## src/rtl/speed_cmd_tx_pkg.sv

```systemverilog
// Shared types and helpers for the speed-command serial transmitter.
//   tx_state_t       : frame sequencer states
//   DEF_DATA_W       : default speed word width
//   DEF_CLKS_PER_BIT : default bit period in CLK cycles
//   parity_bit()     : parity of a (zero-extended) word, even or odd
package speed_ctrl_pkg;

    typedef enum logic [2:0] {
        IDLE,
        START,
        DATA,
        PARITY,
        STOP
    } tx_state_t;

    localparam int DEF_DATA_W       = 8;
    localparam int DEF_CLKS_PER_BIT = 16;

    // Widest word parity_bit() accepts; narrower words are zero-extended,
    // which leaves the XOR unchanged.
    localparam int PAR_MAX_W = 64;

    // odd=0: even parity (XOR of the data), odd=1: its complement.
    function automatic logic parity_bit(input logic [PAR_MAX_W-1:0] word,
                                        input logic                 odd);
        return (^word) ^ odd;
    endfunction

endpackage

```

## src/rtl/speed_cmd_tx_if.sv

```systemverilog
// Load handshake between the speed-word producer and the transmitter.
//   speed_data : speed word offered by the producer
//   load_valid : producer has a word
//   load_ready : transmitter can take a word
// Modports: master = producer side, slave = transmitter side.
interface speed_cmd_tx_if
    import speed_ctrl_pkg::*;
#(
    parameter int DATA_W = DEF_DATA_W
) ();

    logic [DATA_W-1:0] speed_data;
    logic              load_valid;
    logic              load_ready;

    modport master (
        output speed_data,
        output load_valid,
        input  load_ready
    );

    modport slave (
        input  speed_data,
        input  load_valid,
        output load_ready
    );

endinterface

```

## src/rtl/speed_tx_baud_counter.sv

```systemverilog
// Bit-period timer for the speed-command transmitter.
// Counts 0..CLKS_PER_BIT-1 while enabled and wraps; bit_end marks the last
// cycle of each bit period.
//   CLK, CLR_BAR : clock, asynchronous active-low clear
//   en           : count while high
//   start        : synchronous clear, aligns the first bit period to a load
//   bit_end      : high on the final count of a bit period
module speed_tx_baud_counter
    import speed_ctrl_pkg::*;
#(
    parameter int CLKS_PER_BIT = DEF_CLKS_PER_BIT
) (
    input  logic CLK,
    input  logic CLR_BAR,
    input  logic en,
    input  logic start,
    output logic bit_end
);

    localparam int            CW   = (CLKS_PER_BIT > 1) ? $clog2(CLKS_PER_BIT) : 1;
    localparam logic [CW-1:0] LAST = CW'(CLKS_PER_BIT - 1);

    logic [CW-1:0] cnt;

    assign bit_end = en && (cnt == LAST);

    always_ff @(posedge CLK or negedge CLR_BAR) begin
        if (!CLR_BAR)
            cnt <= '0;
        else if (start)
            cnt <= '0;
        else if (en)
            cnt <= bit_end ? '0 : cnt + CW'(1);
    end

endmodule

```

## src/rtl/speed_cmd_tx.sv

```systemverilog
// Serial transmitter for speed-command frames.
// Frame: start bit (0), DATA_W data bits LSB first, optional parity bit,
// stop bit (1); each bit held CLKS_PER_BIT cycles. Line idles high.
//   CLK, CLR_BAR : clock, asynchronous active-low reset
//   load_if      : speed_data / load_valid / load_ready handshake (slave)
//   tx_line      : registered serial output
//   busy         : a frame is in progress
//   frame_done   : one-cycle pulse in the first idle cycle after a stop bit
module speed_cmd_tx
    import speed_ctrl_pkg::*;
#(
    parameter int DATA_W       = DEF_DATA_W,
    parameter int CLKS_PER_BIT = DEF_CLKS_PER_BIT,
    parameter int PARITY_EN    = 1,
    parameter int PARITY_ODD   = 0
) (
    input  logic           CLK,
    input  logic           CLR_BAR,
    speed_cmd_tx_if.slave  load_if,
    output logic           tx_line,
    output logic           busy,
    output logic           frame_done
);

    localparam int            BW       = (DATA_W > 1) ? $clog2(DATA_W) : 1;
    localparam logic [BW-1:0] LAST_BIT = BW'(DATA_W - 1);

    tx_state_t         state, state_nx;
    logic [DATA_W-1:0] shift_reg, shift_nx;
    logic [BW-1:0]     bit_cnt, bit_nx;
    logic              par, par_nx;
    logic              tx_nx, done_nx;
    logic              accept, bit_end;

    assign load_if.load_ready = (state == IDLE);
    assign accept             = load_if.load_valid && load_if.load_ready;
    assign busy               = (state != IDLE);

    speed_tx_baud_counter #(
        .CLKS_PER_BIT (CLKS_PER_BIT)
    ) u_baud (
        .CLK     (CLK),
        .CLR_BAR (CLR_BAR),
        .en      (busy),
        .start   (accept),
        .bit_end (bit_end)
    );

    always_ff @(posedge CLK or negedge CLR_BAR) begin
        if (!CLR_BAR) begin
            state      <= IDLE;
            shift_reg  <= '0;
            bit_cnt    <= '0;
            par        <= 1'b0;
            tx_line    <= 1'b1;
            frame_done <= 1'b0;
        end else begin
            state      <= state_nx;
            shift_reg  <= shift_nx;
            bit_cnt    <= bit_nx;
            par        <= par_nx;
            tx_line    <= tx_nx;
            frame_done <= done_nx;
        end
    end

    // tx_nx is the line level for the state being entered, so tx_line and
    // state change on the same edge.
    always_comb begin
        state_nx = state;
        shift_nx = shift_reg;
        bit_nx   = bit_cnt;
        par_nx   = par;
        tx_nx    = tx_line;
        done_nx  = 1'b0;
        unique case (state)
            IDLE: begin
                tx_nx = 1'b1;
                if (accept) begin
                    state_nx = START;
                    tx_nx    = 1'b0;
                    shift_nx = load_if.speed_data;
                    bit_nx   = '0;
                    par_nx   = parity_bit(PAR_MAX_W'(load_if.speed_data), PARITY_ODD[0]);
                end
            end
            START: begin
                if (bit_end) begin
                    state_nx = DATA;
                    tx_nx    = shift_reg[0];
                end
            end
            DATA: begin
                if (bit_end) begin
                    shift_nx = shift_reg >> 1;
                    if (bit_cnt == LAST_BIT) begin
                        bit_nx = '0;
                        if (PARITY_EN != 0) begin
                            state_nx = PARITY;
                            tx_nx    = par;
                        end else begin
                            state_nx = STOP;
                            tx_nx    = 1'b1;
                        end
                    end else begin
                        bit_nx = bit_cnt + BW'(1);
                        tx_nx  = shift_nx[0];
                    end
                end
            end
            PARITY: begin
                if (bit_end) begin
                    state_nx = STOP;
                    tx_nx    = 1'b1;
                end
            end
            STOP: begin
                if (bit_end) begin
                    state_nx = IDLE;
                    tx_nx    = 1'b1;
                    done_nx  = 1'b1;
                end
            end
            default: begin
                state_nx = IDLE;
                tx_nx    = 1'b1;
            end
        endcase
    end

endmodule

```

## src/flat_wrapper.sv

```systemverilog
// flat-port wrapper written by rule: the top's interface ports become plain ports
module speed_cmd_tx_flat import speed_ctrl_pkg::*;
#(
    parameter int DATA_W       = DEF_DATA_W,
    parameter int CLKS_PER_BIT = DEF_CLKS_PER_BIT,
    parameter int PARITY_EN    = 1,
    parameter int PARITY_ODD   = 0
)
  (CLK, CLR_BAR, tx_line, busy, frame_done, load_if_speed_data, load_if_load_valid, load_if_load_ready);
  speed_cmd_tx_if #(.DATA_W(DATA_W)) load_if_i ();
  input  logic CLK;
  input  logic CLR_BAR;
  output logic tx_line;
  output logic busy;
  output logic frame_done;
  input wire logic [$bits(load_if_i.speed_data)-1:0] load_if_speed_data;
  input wire logic [$bits(load_if_i.load_valid)-1:0] load_if_load_valid;
  output wire logic [$bits(load_if_i.load_ready)-1:0] load_if_load_ready;
  assign load_if_i.speed_data = load_if_speed_data;
  assign load_if_i.load_valid = load_if_load_valid;
  assign load_if_load_ready = load_if_i.load_ready;
  speed_cmd_tx #(.DATA_W(DATA_W), .CLKS_PER_BIT(CLKS_PER_BIT), .PARITY_EN(PARITY_EN), .PARITY_ODD(PARITY_ODD)) u_core (.CLK(CLK), .CLR_BAR(CLR_BAR), .load_if(load_if_i), .tx_line(tx_line), .busy(busy), .frame_done(frame_done));
endmodule
```

## config.mk

```make
export PLATFORM = ihp-sg13g2
export DESIGN_NAME = speed_cmd_tx_flat
export DESIGN_NICKNAME = d
export VERILOG_FILES = /design/src/rtl/speed_cmd_tx_pkg.sv /design/src/rtl/speed_cmd_tx_if.sv /design/src/rtl/speed_tx_baud_counter.sv /design/src/rtl/speed_cmd_tx.sv /design/src/flat_wrapper.sv
export SDC_FILE = /design/constraint.sdc
export NUM_CORES = 1
export LEC_CHECK = 0
export ABC_AREA = 1
export BUFFER_PORTS_ARGS = -buffer_cell sg13g2_buf_4
export CAP_MARGIN = 20
export CORE_MARGIN = 20
export CORE_UTILIZATION = 35
export DETAILED_ROUTE_END_ITERATION = 10
export GPL_TIMING_DRIVEN = 0
export PLACE_DENSITY_LB_ADDON = 0.05
export SLEW_MARGIN = 20
export SYNTH_ARGS = -nofsm -noshare
export SYNTH_HDL_FRONTEND = slang
export SYNTH_SLANG_ARGS = --single-unit
```

## constraint.sdc

```tcl
create_clock -name CLK -period 2.8 [get_ports CLK]
set_input_delay 0.84 -clock CLK [delete_from_list [all_inputs] [get_ports CLK]]
set_output_delay 0.84 -clock CLK [all_outputs]
set_load 0.03 [all_outputs]
```

==> summary.txt, run 1 <==
Route
  • Number of DRC markers in iteration 0: 24
  • Detailed Routing Iterations Pass 1: 3
  • Routed WL per cell: 20.6 um
  • Post-DRT Antenna Nets: 0
  • DRT Wirelength: ~3600 um
  • Vias per std cell: 5.63
  • DRC errors left: 0
  • Vias: slightly below 1000

Logic synthesis
  • Syn Nets: 157
  • Synth cell types: 20
  • Synthesized area per cell: 14.6 um^2
  • Top cell type's share of synthesized area: between 40% and 50%
  • Synth Warn #: 1
  • Cell taking the most area after synthesis: dfrbpq_1
  • Syn Inst Count: between 100 and 150
  • Synth Register Bits: 21
  • Top post-synthesis cells by area: dfrbpq_1 (48%), nand2_1 (9.9%), o21ai_1 (6.8%)
  • Register area share after synthesis: 48.3%
  • Post-Syn Area: roughly 2100 um^2

Global route
  • Largest net degree at the start of global routing: 9
  • Vias in the first global route: 1032
  • Gr usage total: 3.91%
  • First-pass GRT wire length: 6060 um
  • Total gr overflow: 0
  • Initial antenna violation count: 0

Worst setup path
  • CP endpoint kind: primary output
  • Reg2reg setup slack: ~1.4 ns
  • Crit-path max FO: 7
  • Reg2reg end: u_core.shift_reg[4]$_DFFE_PN0P_
  • Cell breakdown of the critical path: nor3_2, inv_4, buf_4
  • Cell at the slowest stage of the critical path: dfrbpq_1
  • Reg2reg path depth: 9
  • Buffers & Inverters on Critical Path: 2
  • Worst path max stage delay: 0.24 ns
  • Worst Setup Start Kind: register
  • Worst Setup Path Type: reg -> out
  • Crit path DAT: 0.80 ns
  • R2R Path Start: u_core.state[1]$_DFFE_PN0P_
  • WP data required: 1.96 ns
  • Crit path max-delay family: flip-flops

Place
  • GP Congestion: 0.517
  • Area post-placement: 2380 um^2
  • IO buf count: 14
  • Post-DP HPWL: between 2000 and 3000 um
  • Pre-CTS WS: 0.959 ns

STA
  • Max-fanout violation count: 0
  • Fin. Hold Viols: 0
  • Top achievable clock speed: 0.608 GHz
  • Worst Clk Skew: 0.00123 ns
  • Slew margin rel.: 90.6%
  • Max-slew violations: 0
  • PnR worst setup slack: 1.16 ns
  • Worst-margin pin slew: 0.235 ns
  • Fin Setup TNS: 0 ns
  • RSZ-0062 raised after global routing: no
  • Tcrit/Tclk final: roughly three fifths
  • Minimum clock period: 1.64 ns
  • Final setup fails: 0

Floorplanning
  • Row cnt: 19
  • N_taps: 0
  • Initial Util: 38.1%
  • Die footprint: 13900 um^2
  • Core area: 5580 um^2
  • Die width: 118 um
  • I/O pins: 15
  • Die height: 118 um

Power
  • P per Cell Area: 494 nW/um^2
  • Leakage power: 202 nW
  • Peak supply drop: 0.00694 V

CTS
  • Maximum buffer depth of the clock tree: 2
  • Post-CTS sizing: 0
  • Worst-Skew Late Latency: 0.19 ns
  • Post-CTS Setup Repair Bufs: 0
  • Post-CTS Hold Fix Bufs: 0
  • Worst-path clk slew: 0.04 ns
  • CTS root buf: buf_4
  • Htree depth: 2
  • Num Clock Sinks: 21
  • CTS tree: built
  • CTS buffer count: 5

Worst hold path
  • WHS Endpoint: u_core.tx_line$_DFFE_PN1P_
  • Hold Crit Depth: 2
  • Worst Hold Class: reg -> reg
  • Worst Hold Launch: u_core.tx_line$_DFFE_PN1P_

Layout
  • # diodes: 0
  • Post-route cell area: 2470 um^2
  • Commonest non-fill, non-tap cells in the layout: nand2_1 (29), dfrbpq_1 (21), inv_1 (20)
  • Most common cell after layout, fill and taps aside: nand2_1
  • Max FFs per register: 8
  • Share of layout cells above drive strength 1: 17.2%
  • Multi-input logic area: 934 um^2
  • Area occupied by registers: about 1000 um^2
  • Filler cells: 369
  • # nets final: 184
  • Layout area overhead: 15.8%

Job
  • Max_cap viols: 0

Outcome
  • Status: completed
==> cell usage after synthesis <==
library cell / n
o21ai_1: 16
nor4_1: 1
nand2_2: 4
nand2_1: 29
inv_4: 1
nand3_1: 10
dfrbpq_1: 21
buf_2: 1
xnor2_1: 5
and2_1: 1
nor3_2: 2
a21oi_1: 12
xor2_1: 4
nor2_1: 13
inv_2: 1
nor2b_1: 3
nand3b_1: 1
inv_1: 17
nand2b_1: 2
buf_8: 2
==> layer usage <==
| layer | global-route usage, % | routed length, um |
|---|---|---|
| Metal4 | 0 | 10 |
| Metal2 | 9.08 | 1800 |
| Metal5 | 0 | 0 |
| Metal3 | 6.83 | 1770 |
==> logic make-up after synthesis <==
kind of cell | after synthesis | share of synthesized area, %
AO/OA/AOI/OAI | 28 | 11.9
XOR/XNOR | 9 | 6.13
AND/OR/NAND/NOR | 66 | 25.8
flip-flops | 21 | 48.3
buffers and inverters | 22 | 7.84
==> tightest hold or removal path, stage by stage, from the launching register on <==
cell and delay [ns]:
dfrbpq_1 0.18, nand2b_1 0.04, nand2_1 0.04
==> cell type report <==
type / instances / share of cell area [%]
flip-flops and latches: 21 / 41.7
multi-input cells: 103 / 37.9
repair buffers: 20 / 10.0
inverters: 19 / 4.49
clock buffers: 5 / 2.94
plain buffers: 3 / 2.28
clock inverters: 3 / 0.662
==> power breakdown <==
part / internal (mW) / total, mW / switching [mW]
clock: 0.0690 / 0.138 / 0.0693
combinational: 0.187 / 0.446 / 0.259
sequential: 0.591 / 0.633 / 0.0429
==> per-stage QoR <==
step	std cells	util [%]	hold slack, ns	power (mW)
5_1_grt	174	44.2	0.325	1.30
3_3_place_gp	160	41.8	0.282	1.08
4_1_cts	174	44.2	0.305	1.23
3_5_place_dp	166	42.6	0.293	1.09
2_1_floorplan	146	-	0.269	0.959
6_report	174	44.2	0.299	1.22
==> worst max path at each step <==
stage	cells past startpoint	startpoint	end	slack [ns]
2_1_floorplan	3	u_core.state[0]$_DFFE_PN0P_	busy	1.35
3_3_place_gp	8	load_if_load_valid	u_core.shift_reg[4]$_DFFE_PN0P_	1.17
3_5_place_dp	9	load_if_load_valid	u_core.shift_reg[4]$_DFFE_PN0P_	0.96
4_1_cts	3	u_core.state[1]$_DFFE_PN0P_	busy	1.14
5_1_grt	9	load_if_load_valid	u_core.shift_reg[4]$_DFFE_PN0P_	1.08
6_report	3	u_core.state[1]$_DFFE_PN0P_	busy	1.16
Power figures use the tool's default switching activity.
==> run 2: changes to the inputs <==
ABC_AREA = 0   (was 1)
clock period = 1.5 ns   (was 2.8 ns; I/O delays follow)
==> summary.txt, run 2 <==
Place
  • GP Congestion: 0.485
  • Post-DP HPWL: 2570 um
  • IO buf count: 14

Worst setup path
  • Critical Path Source: u_core.state[0]$_DFFE_PN0P_
  • R2R Path Start: u_core.u_baud.cnt[0]$_DFFE_PN0P_
  • Worst Setup Start Kind: register
  • Crit path DAT: 0.97 ns
  • WP data required: 1.05 ns
  • Worst Setup Path Type: reg -> out
  • Crit-path max FO: 8
  • CP endpoint kind: primary output

Logic synthesis
  • Top post-synthesis cells by area: dfrbpq_1 (49%), mux2_1 (14%), xnor2_1 (4.8%)
  • Synthesized area per cell: approximately 19 um^2
  • Xor and xnor area share after synthesis: 6.23%
  • Most frequent cells after synthesis: dfrbpq_1 (21), mux2_1 (16), nand2_1 (8), o21ai_1 (7), xnor2_1 (7)
  • Register area share after synthesis: approximately half
  • Most numerous cell in the Yosys netlist: dfrbpq_1
  • Ys flop type: dfrbpq_1
  • Cell taking the most area after synthesis: dfrbpq_1
  • Post-Syn Area: 2100 um^2
  • Synth Warn #: 1
  • Largest family of logic cells by synthesized area: simple AND/OR/NAND/NOR gates
  • Post-synthesis simple-gate area fraction: 16.5%
  • Synth cell types: 26
  • Top cell type's share of synthesized area: 49.1%
  • Syn Inst Count: between 100 and 150
  • Mux cell area share after synthesis: between 10% and 20%
  • Syn Nets: 119
  • Synth Register Bits: 21
  • Compound-Gate Fraction of Synth Area: 9.70%

CTS
  • Maximum buffer depth of the clock tree: 2
  • Worst-Skew Late Latency: 0.19 ns
  • Htree depth: 2
  • Post-CTS Setup Repair Bufs: 0
  • CTS tree: built
  • Num Clock Sinks: 21
  • Post-CTS sizing: 1
  • CTS root buf: buf_4
  • Worst-path clk slew: 0.04 ns
  • CTS buffer count: 5
  • Post-CTS Hold Fix Bufs: 0

STA
  • Top achievable clock speed: about 0.70 GHz
  • RSZ-0062 raised after global routing: no
  • Slew margin rel.: between 90% and 100%
  • Max-fanout violation count: 0
  • Fin Setup TNS: 0 ns
  • Minimum clock period: 1.42 ns
  • Fin. Hold Viols: 0
  • Worst Clk Skew: between 0.004 and 0.005 ns
  • Max-slew violations: 0
  • Hold Slack: between 0.2 and 0.3 ns
  • Tcrit/Tclk final: roughly 95%
  • Final setup fails: 0
  • Worst-margin pin slew: about 0.24 ns

Floorplanning
  • Row cnt: 19
  • Initial Util: 38.0%
  • Die height: 117 um
  • N_taps: 0
  • Die footprint: between 10000 and 15000 um^2
  • Die width: 117 um
  • Core area: 5520 um^2
  • I/O pins: 15

Power
  • Leakage power: 204 nW
  • Peak supply drop: 0.00264 V
  • P per Cell Area: about 430 nW/um^2

Route
  • Post-DRT Antenna Nets: 0
  • Number of DRC markers in iteration 0: 26
  • Detailed Routing Iterations Pass 1: 3
  • Routed WL per cell: 25.0 um
  • Vias: around 840
  • DRT Wirelength: between 3000 and 4000 um
  • Vias per std cell: ~6.1
  • DRC errors left: 0

Job
  • Max_cap viols: 0

Global route
  • Gr usage total: about 3.8%
  • Initial antenna violation count: 0
  • Total gr overflow: 0
  • Vias in the first global route: 960
  • First-pass GRT wire length: 5770 um
  • Largest net degree at the start of global routing: 9

Layout
  • Most common cell after layout, fill and taps aside: dfrbpq_1
  • Area occupied by registers: between 1000 and 1500 um^2
  • Max FFs per register: 8
  • Multi-input logic area: 969 um^2
  • # diodes: 0
  • Filler cells: ~350
  • # nets final: 147
  • Commonest non-fill, non-tap cells in the layout: dfrbpq_1 (21), buf_4 (19), mux2_1 (16)
  • Share of layout cells above drive strength 1: a little over a fifth
  • Layout area overhead: 16.6%

Worst hold path
  • Worst Hold Class: reg -> reg
  • Worst Hold Launch: u_core.par$_DFFE_PN0P_

Outcome
  • Status: completed
## run 2: cell count changes in the layout (fill, tap and decap cells not counted), sizes merged, moves of 3 or more
cell   previous run  this run
o21ai            16         7
and3              0         3
nand3            10         5
nand2            33        10
inv              22         6
mux2              0        16
a21oi            12         1
a21o              0         7
nand4             0         3
nor2             13         7
## run 2: worst paths after layout
path	to	slack, ns	cells after the start
max	load_if_load_ready	0.08	6
min	u_core.par$_DFFE_PN0P_	0.29	2
max reg2reg	u_core.shift_reg[3]$_DFFE_PN0P_	0.29	6
min reg2reg	u_core.par$_DFFE_PN0P_	0.29	2
max in group asynchronous	u_core.shift_reg[3]$_DFFE_PN0P_	0.65	3
min in group asynchronous	u_core.tx_line$_DFFE_PN1P_	0.54	2
## run 2: critical path, cell delays in order (launching register included)
cell	delay (ns)
dfrbpq_1	0.18
buf_8	0.08
buf_2	0.11
or3_1	0.14
buf_2	0.11
inv_4	0.05
buf_4	0.11
## run 2: area by class of cell
type	count	share of cell area [%]
timing repair buffer	21	10.5
clock buffer	5	2.97
clock inverter	3	0.668
sequential	21	42.1
buffer	4	3.27
inverter	3	0.891
multi-input combinational	80	39.6
## run 2: cells by family after synthesis
logic type | after synthesis
muxes | 16
xor gates and xnor gates | 9
and+or+nand+nor | 37
AOI/OAI and AO/OA | 18
buffers and inverters | 7
DFF | 21
## run 2: per-layer routing
layer	track usage, %	wire, um	up-vias
Metal5	0	0	-
Metal4	0	6	0
Metal3	6.21	1550	4
Metal2	9.32	1870	381
Metal1	-	-	456
## run 2: stage by stage
step	worst slack [ns]	total power [mW]	area, um^2	utilization, %	std cells
2_1_floorplan	0.434	0.761	2100	-	108
3_3_place_gp	0.263	0.787	2300	41.7	122
3_5_place_dp	0.145	0.789	2350	42.6	129
4_1_cts	0.0289	1.05	2440	44.2	137
5_1_grt	0.00456	1.08	2440	44.3	137
6_report	0.0795	1.04	2440	44.3	137
## run 2: where the power goes
group | total [mW] | internal, mW | switching [mW]
sequential | 0.735 | 0.735 | 0
clock | 0.260 | 0.129 | 0.131
combinational | 0.0446 | 0.0244 | 0.0202
total | 1.04 | 0.888 | 0.151
==> run 3: changes to the inputs <==
PLACE_DENSITY = 0.64   (was not set)
PLACE_DENSITY_LB_ADDON = not set   (was 0.05)
==> summary.txt, run 3 (synthesized netlist as in run 2, its figures left out) <==
Outcome
  • Status: completed

Power
  • Peak supply drop: ~0.0041 V
  • P per Cell Area: between 400 and 500 nW/um^2
  • Leakage power: between 200 and 250 nW
  • Power Total: 1.03 mW

Route
  • Number of DRC markers in iteration 0: 30
  • DRC errors left: 0
  • Vias: ~850
  • Vias per std cell: around 6.3
  • DRT Wirelength: 3320 um
  • Detailed Routing Iterations Pass 1: 4
  • Routed WL per cell: 24.4 um
  • Post-DRT Antenna Nets: 0

Layout
  • Post-Layout Cell Count: 136
  • Commonest non-fill, non-tap cells in the layout: dfrbpq_1 (21), buf_4 (19), mux2_1 (16)
  • Final core occ: 44.2%
  • # nets final: 146
  • Share of layout cells above drive strength 1: 21.3%
  • # diodes: 0
  • Post-route cell area: 2440 um^2
  • Filler cells: 331
  • Most common cell after layout, fill and taps aside: dfrbpq_1
  • Layout area overhead: 16.3%
  • Area occupied by registers: 1030 um^2
  • Multi-input logic area: around 970 um^2
  • Max FFs per register: 8

Global route
  • Vias in the first global route: roughly 940
  • Initial antenna violation count: 0
  • Largest net degree at the start of global routing: 9
  • First-pass GRT wire length: approximately 5600 um
  • Gr usage total: under 10%
  • Total gr overflow: 0

Floorplanning
  • Core area: 5520 um^2
  • Initial Util: 38.0%
  • Row cnt: 19
  • Die width: around 120 um
  • N_taps: 0
  • Die height: 117 um
  • Die footprint: 13800 um^2
  • I/O pins: 15

Worst setup path
  • WP data required: 1.05 ns
  • Worst Setup Start Kind: register
  • Reg2reg path depth: 6
  • R2R Path Start: u_core.u_baud.cnt[0]$_DFFE_PN0P_
  • Crit-path max FO: 8
  • Critical Path Source: u_core.state[0]$_DFFE_PN0P_
  • Reg2reg setup slack: 0.30 ns
  • Crit path DAT: 0.98 ns
  • Worst Setup Path Type: reg -> out
  • Reg2reg end: u_core.shift_reg[3]$_DFFE_PN0P_
  • CP endpoint kind: primary output
  • Setup crit end: load_if_load_ready

STA
  • Hold Slack: 0.295 ns
  • Slew margin rel.: between 80% and 90%
  • Worst-margin pin slew: 0.261 ns
  • Minimum clock period: between 1 and 1.5 ns
  • Fin Setup TNS: 0 ns
  • Max-slew violations: 0
  • PnR worst setup slack: 0.0742 ns
  • Max-fanout violation count: 0
  • Top achievable clock speed: 0.701 GHz
  • RSZ-0062 raised after global routing: no
  • Tcrit/Tclk final: 95.1%
  • Fin. Hold Viols: 0
  • Final setup fails: 0
  • Worst Clk Skew: 0.000913 ns

CTS
  • CTS buffer count: 5
  • Post-CTS Setup Repair Bufs: 0
  • Worst-Skew Late Latency: roughly 0.19 ns
  • Num Clock Sinks: 21
  • CTS root buf: buf_4
  • Worst-path clk slew: 0.04 ns
  • Htree depth: 2
  • CTS tree: built
  • Maximum buffer depth of the clock tree: 2

Place
  • IO buf count: 14
  • Post-DP HPWL: ~2500 um
  • Pre-CTS WS: 0.155 ns
  • GP Congestion: 0.490
  • Placed cell count: approximately 130
  • Area post-placement: 2340 um^2

Worst hold path
  • Worst Hold Class: reg -> reg

Job
  • Max_cap viols: 0
-- run 3: cell types whose count changed in the layout (fill, tap and decap cells not counted), sizes merged --
cell and change:
buf -1
-- run 3: worst min path at each step --
| stage | startpoint | to | slack (ns) | cells past startpoint |
|---|---|---|---|---|
| 2_1_floorplan | u_core.par$_DFFE_PN0P_ | u_core.par$_DFFE_PN0P_ | 0.26 | 2 |
| 3_3_place_gp | u_core.par$_DFFE_PN0P_ | u_core.par$_DFFE_PN0P_ | 0.28 | 2 |
| 3_5_place_dp | u_core.par$_DFFE_PN0P_ | u_core.par$_DFFE_PN0P_ | 0.28 | 2 |
| 4_1_cts | u_core.par$_DFFE_PN0P_ | u_core.par$_DFFE_PN0P_ | 0.30 | 2 |
| 5_1_grt | u_core.par$_DFFE_PN0P_ | u_core.par$_DFFE_PN0P_ | 0.33 | 2 |
| 6_report | u_core.par$_DFFE_PN0P_ | u_core.par$_DFFE_PN0P_ | 0.29 | 2 |
-- run 3: what timing repair did --
item / CTS / global route
resized for setup: 1 / 1
cloned: 0 / 0
endpoints found under the setup margin: 1 / 1
hold buffers: 0 / 0
-- run 3: area by class of cell --
class / instances / share of cell area (%)
clock inverter: 3 / 0.670
clock buffer: 5 / 2.98
inverter: 3 / 0.894
timing repair buffer: 20 / 10.2
buffer: 4 / 3.28
sequential: 21 / 42.2
multi-input combinational: 80 / 39.8
-- run 3: report_power, final --
part           internal, mW  switching (mW)  total, mW
Sequential            0.735               0      0.735
Clock                 0.129           0.124      0.253
Combinational        0.0240          0.0206     0.0446
-- run 3: per-layer routing --
layer / wire (um) / share of wire, % / vias up / global-route usage [%]
Metal5: 0 / 0 / - / 0
Metal4: 43 / 1.3 / 0 / 0
Metal3: 1430 / 43 / 5 / 5.85
Metal2: 1840 / 56 / 392 / 9.25
Metal1: - / - / 456 / -
-- run 3: worst max-delay path, stage by stage, from the launching register on --
cell      delay (ns)
dfrbpq_1        0.19
buf_8           0.08
buf_2           0.11
or3_1           0.14
buf_2           0.12
inv_4           0.06
buf_4           0.11
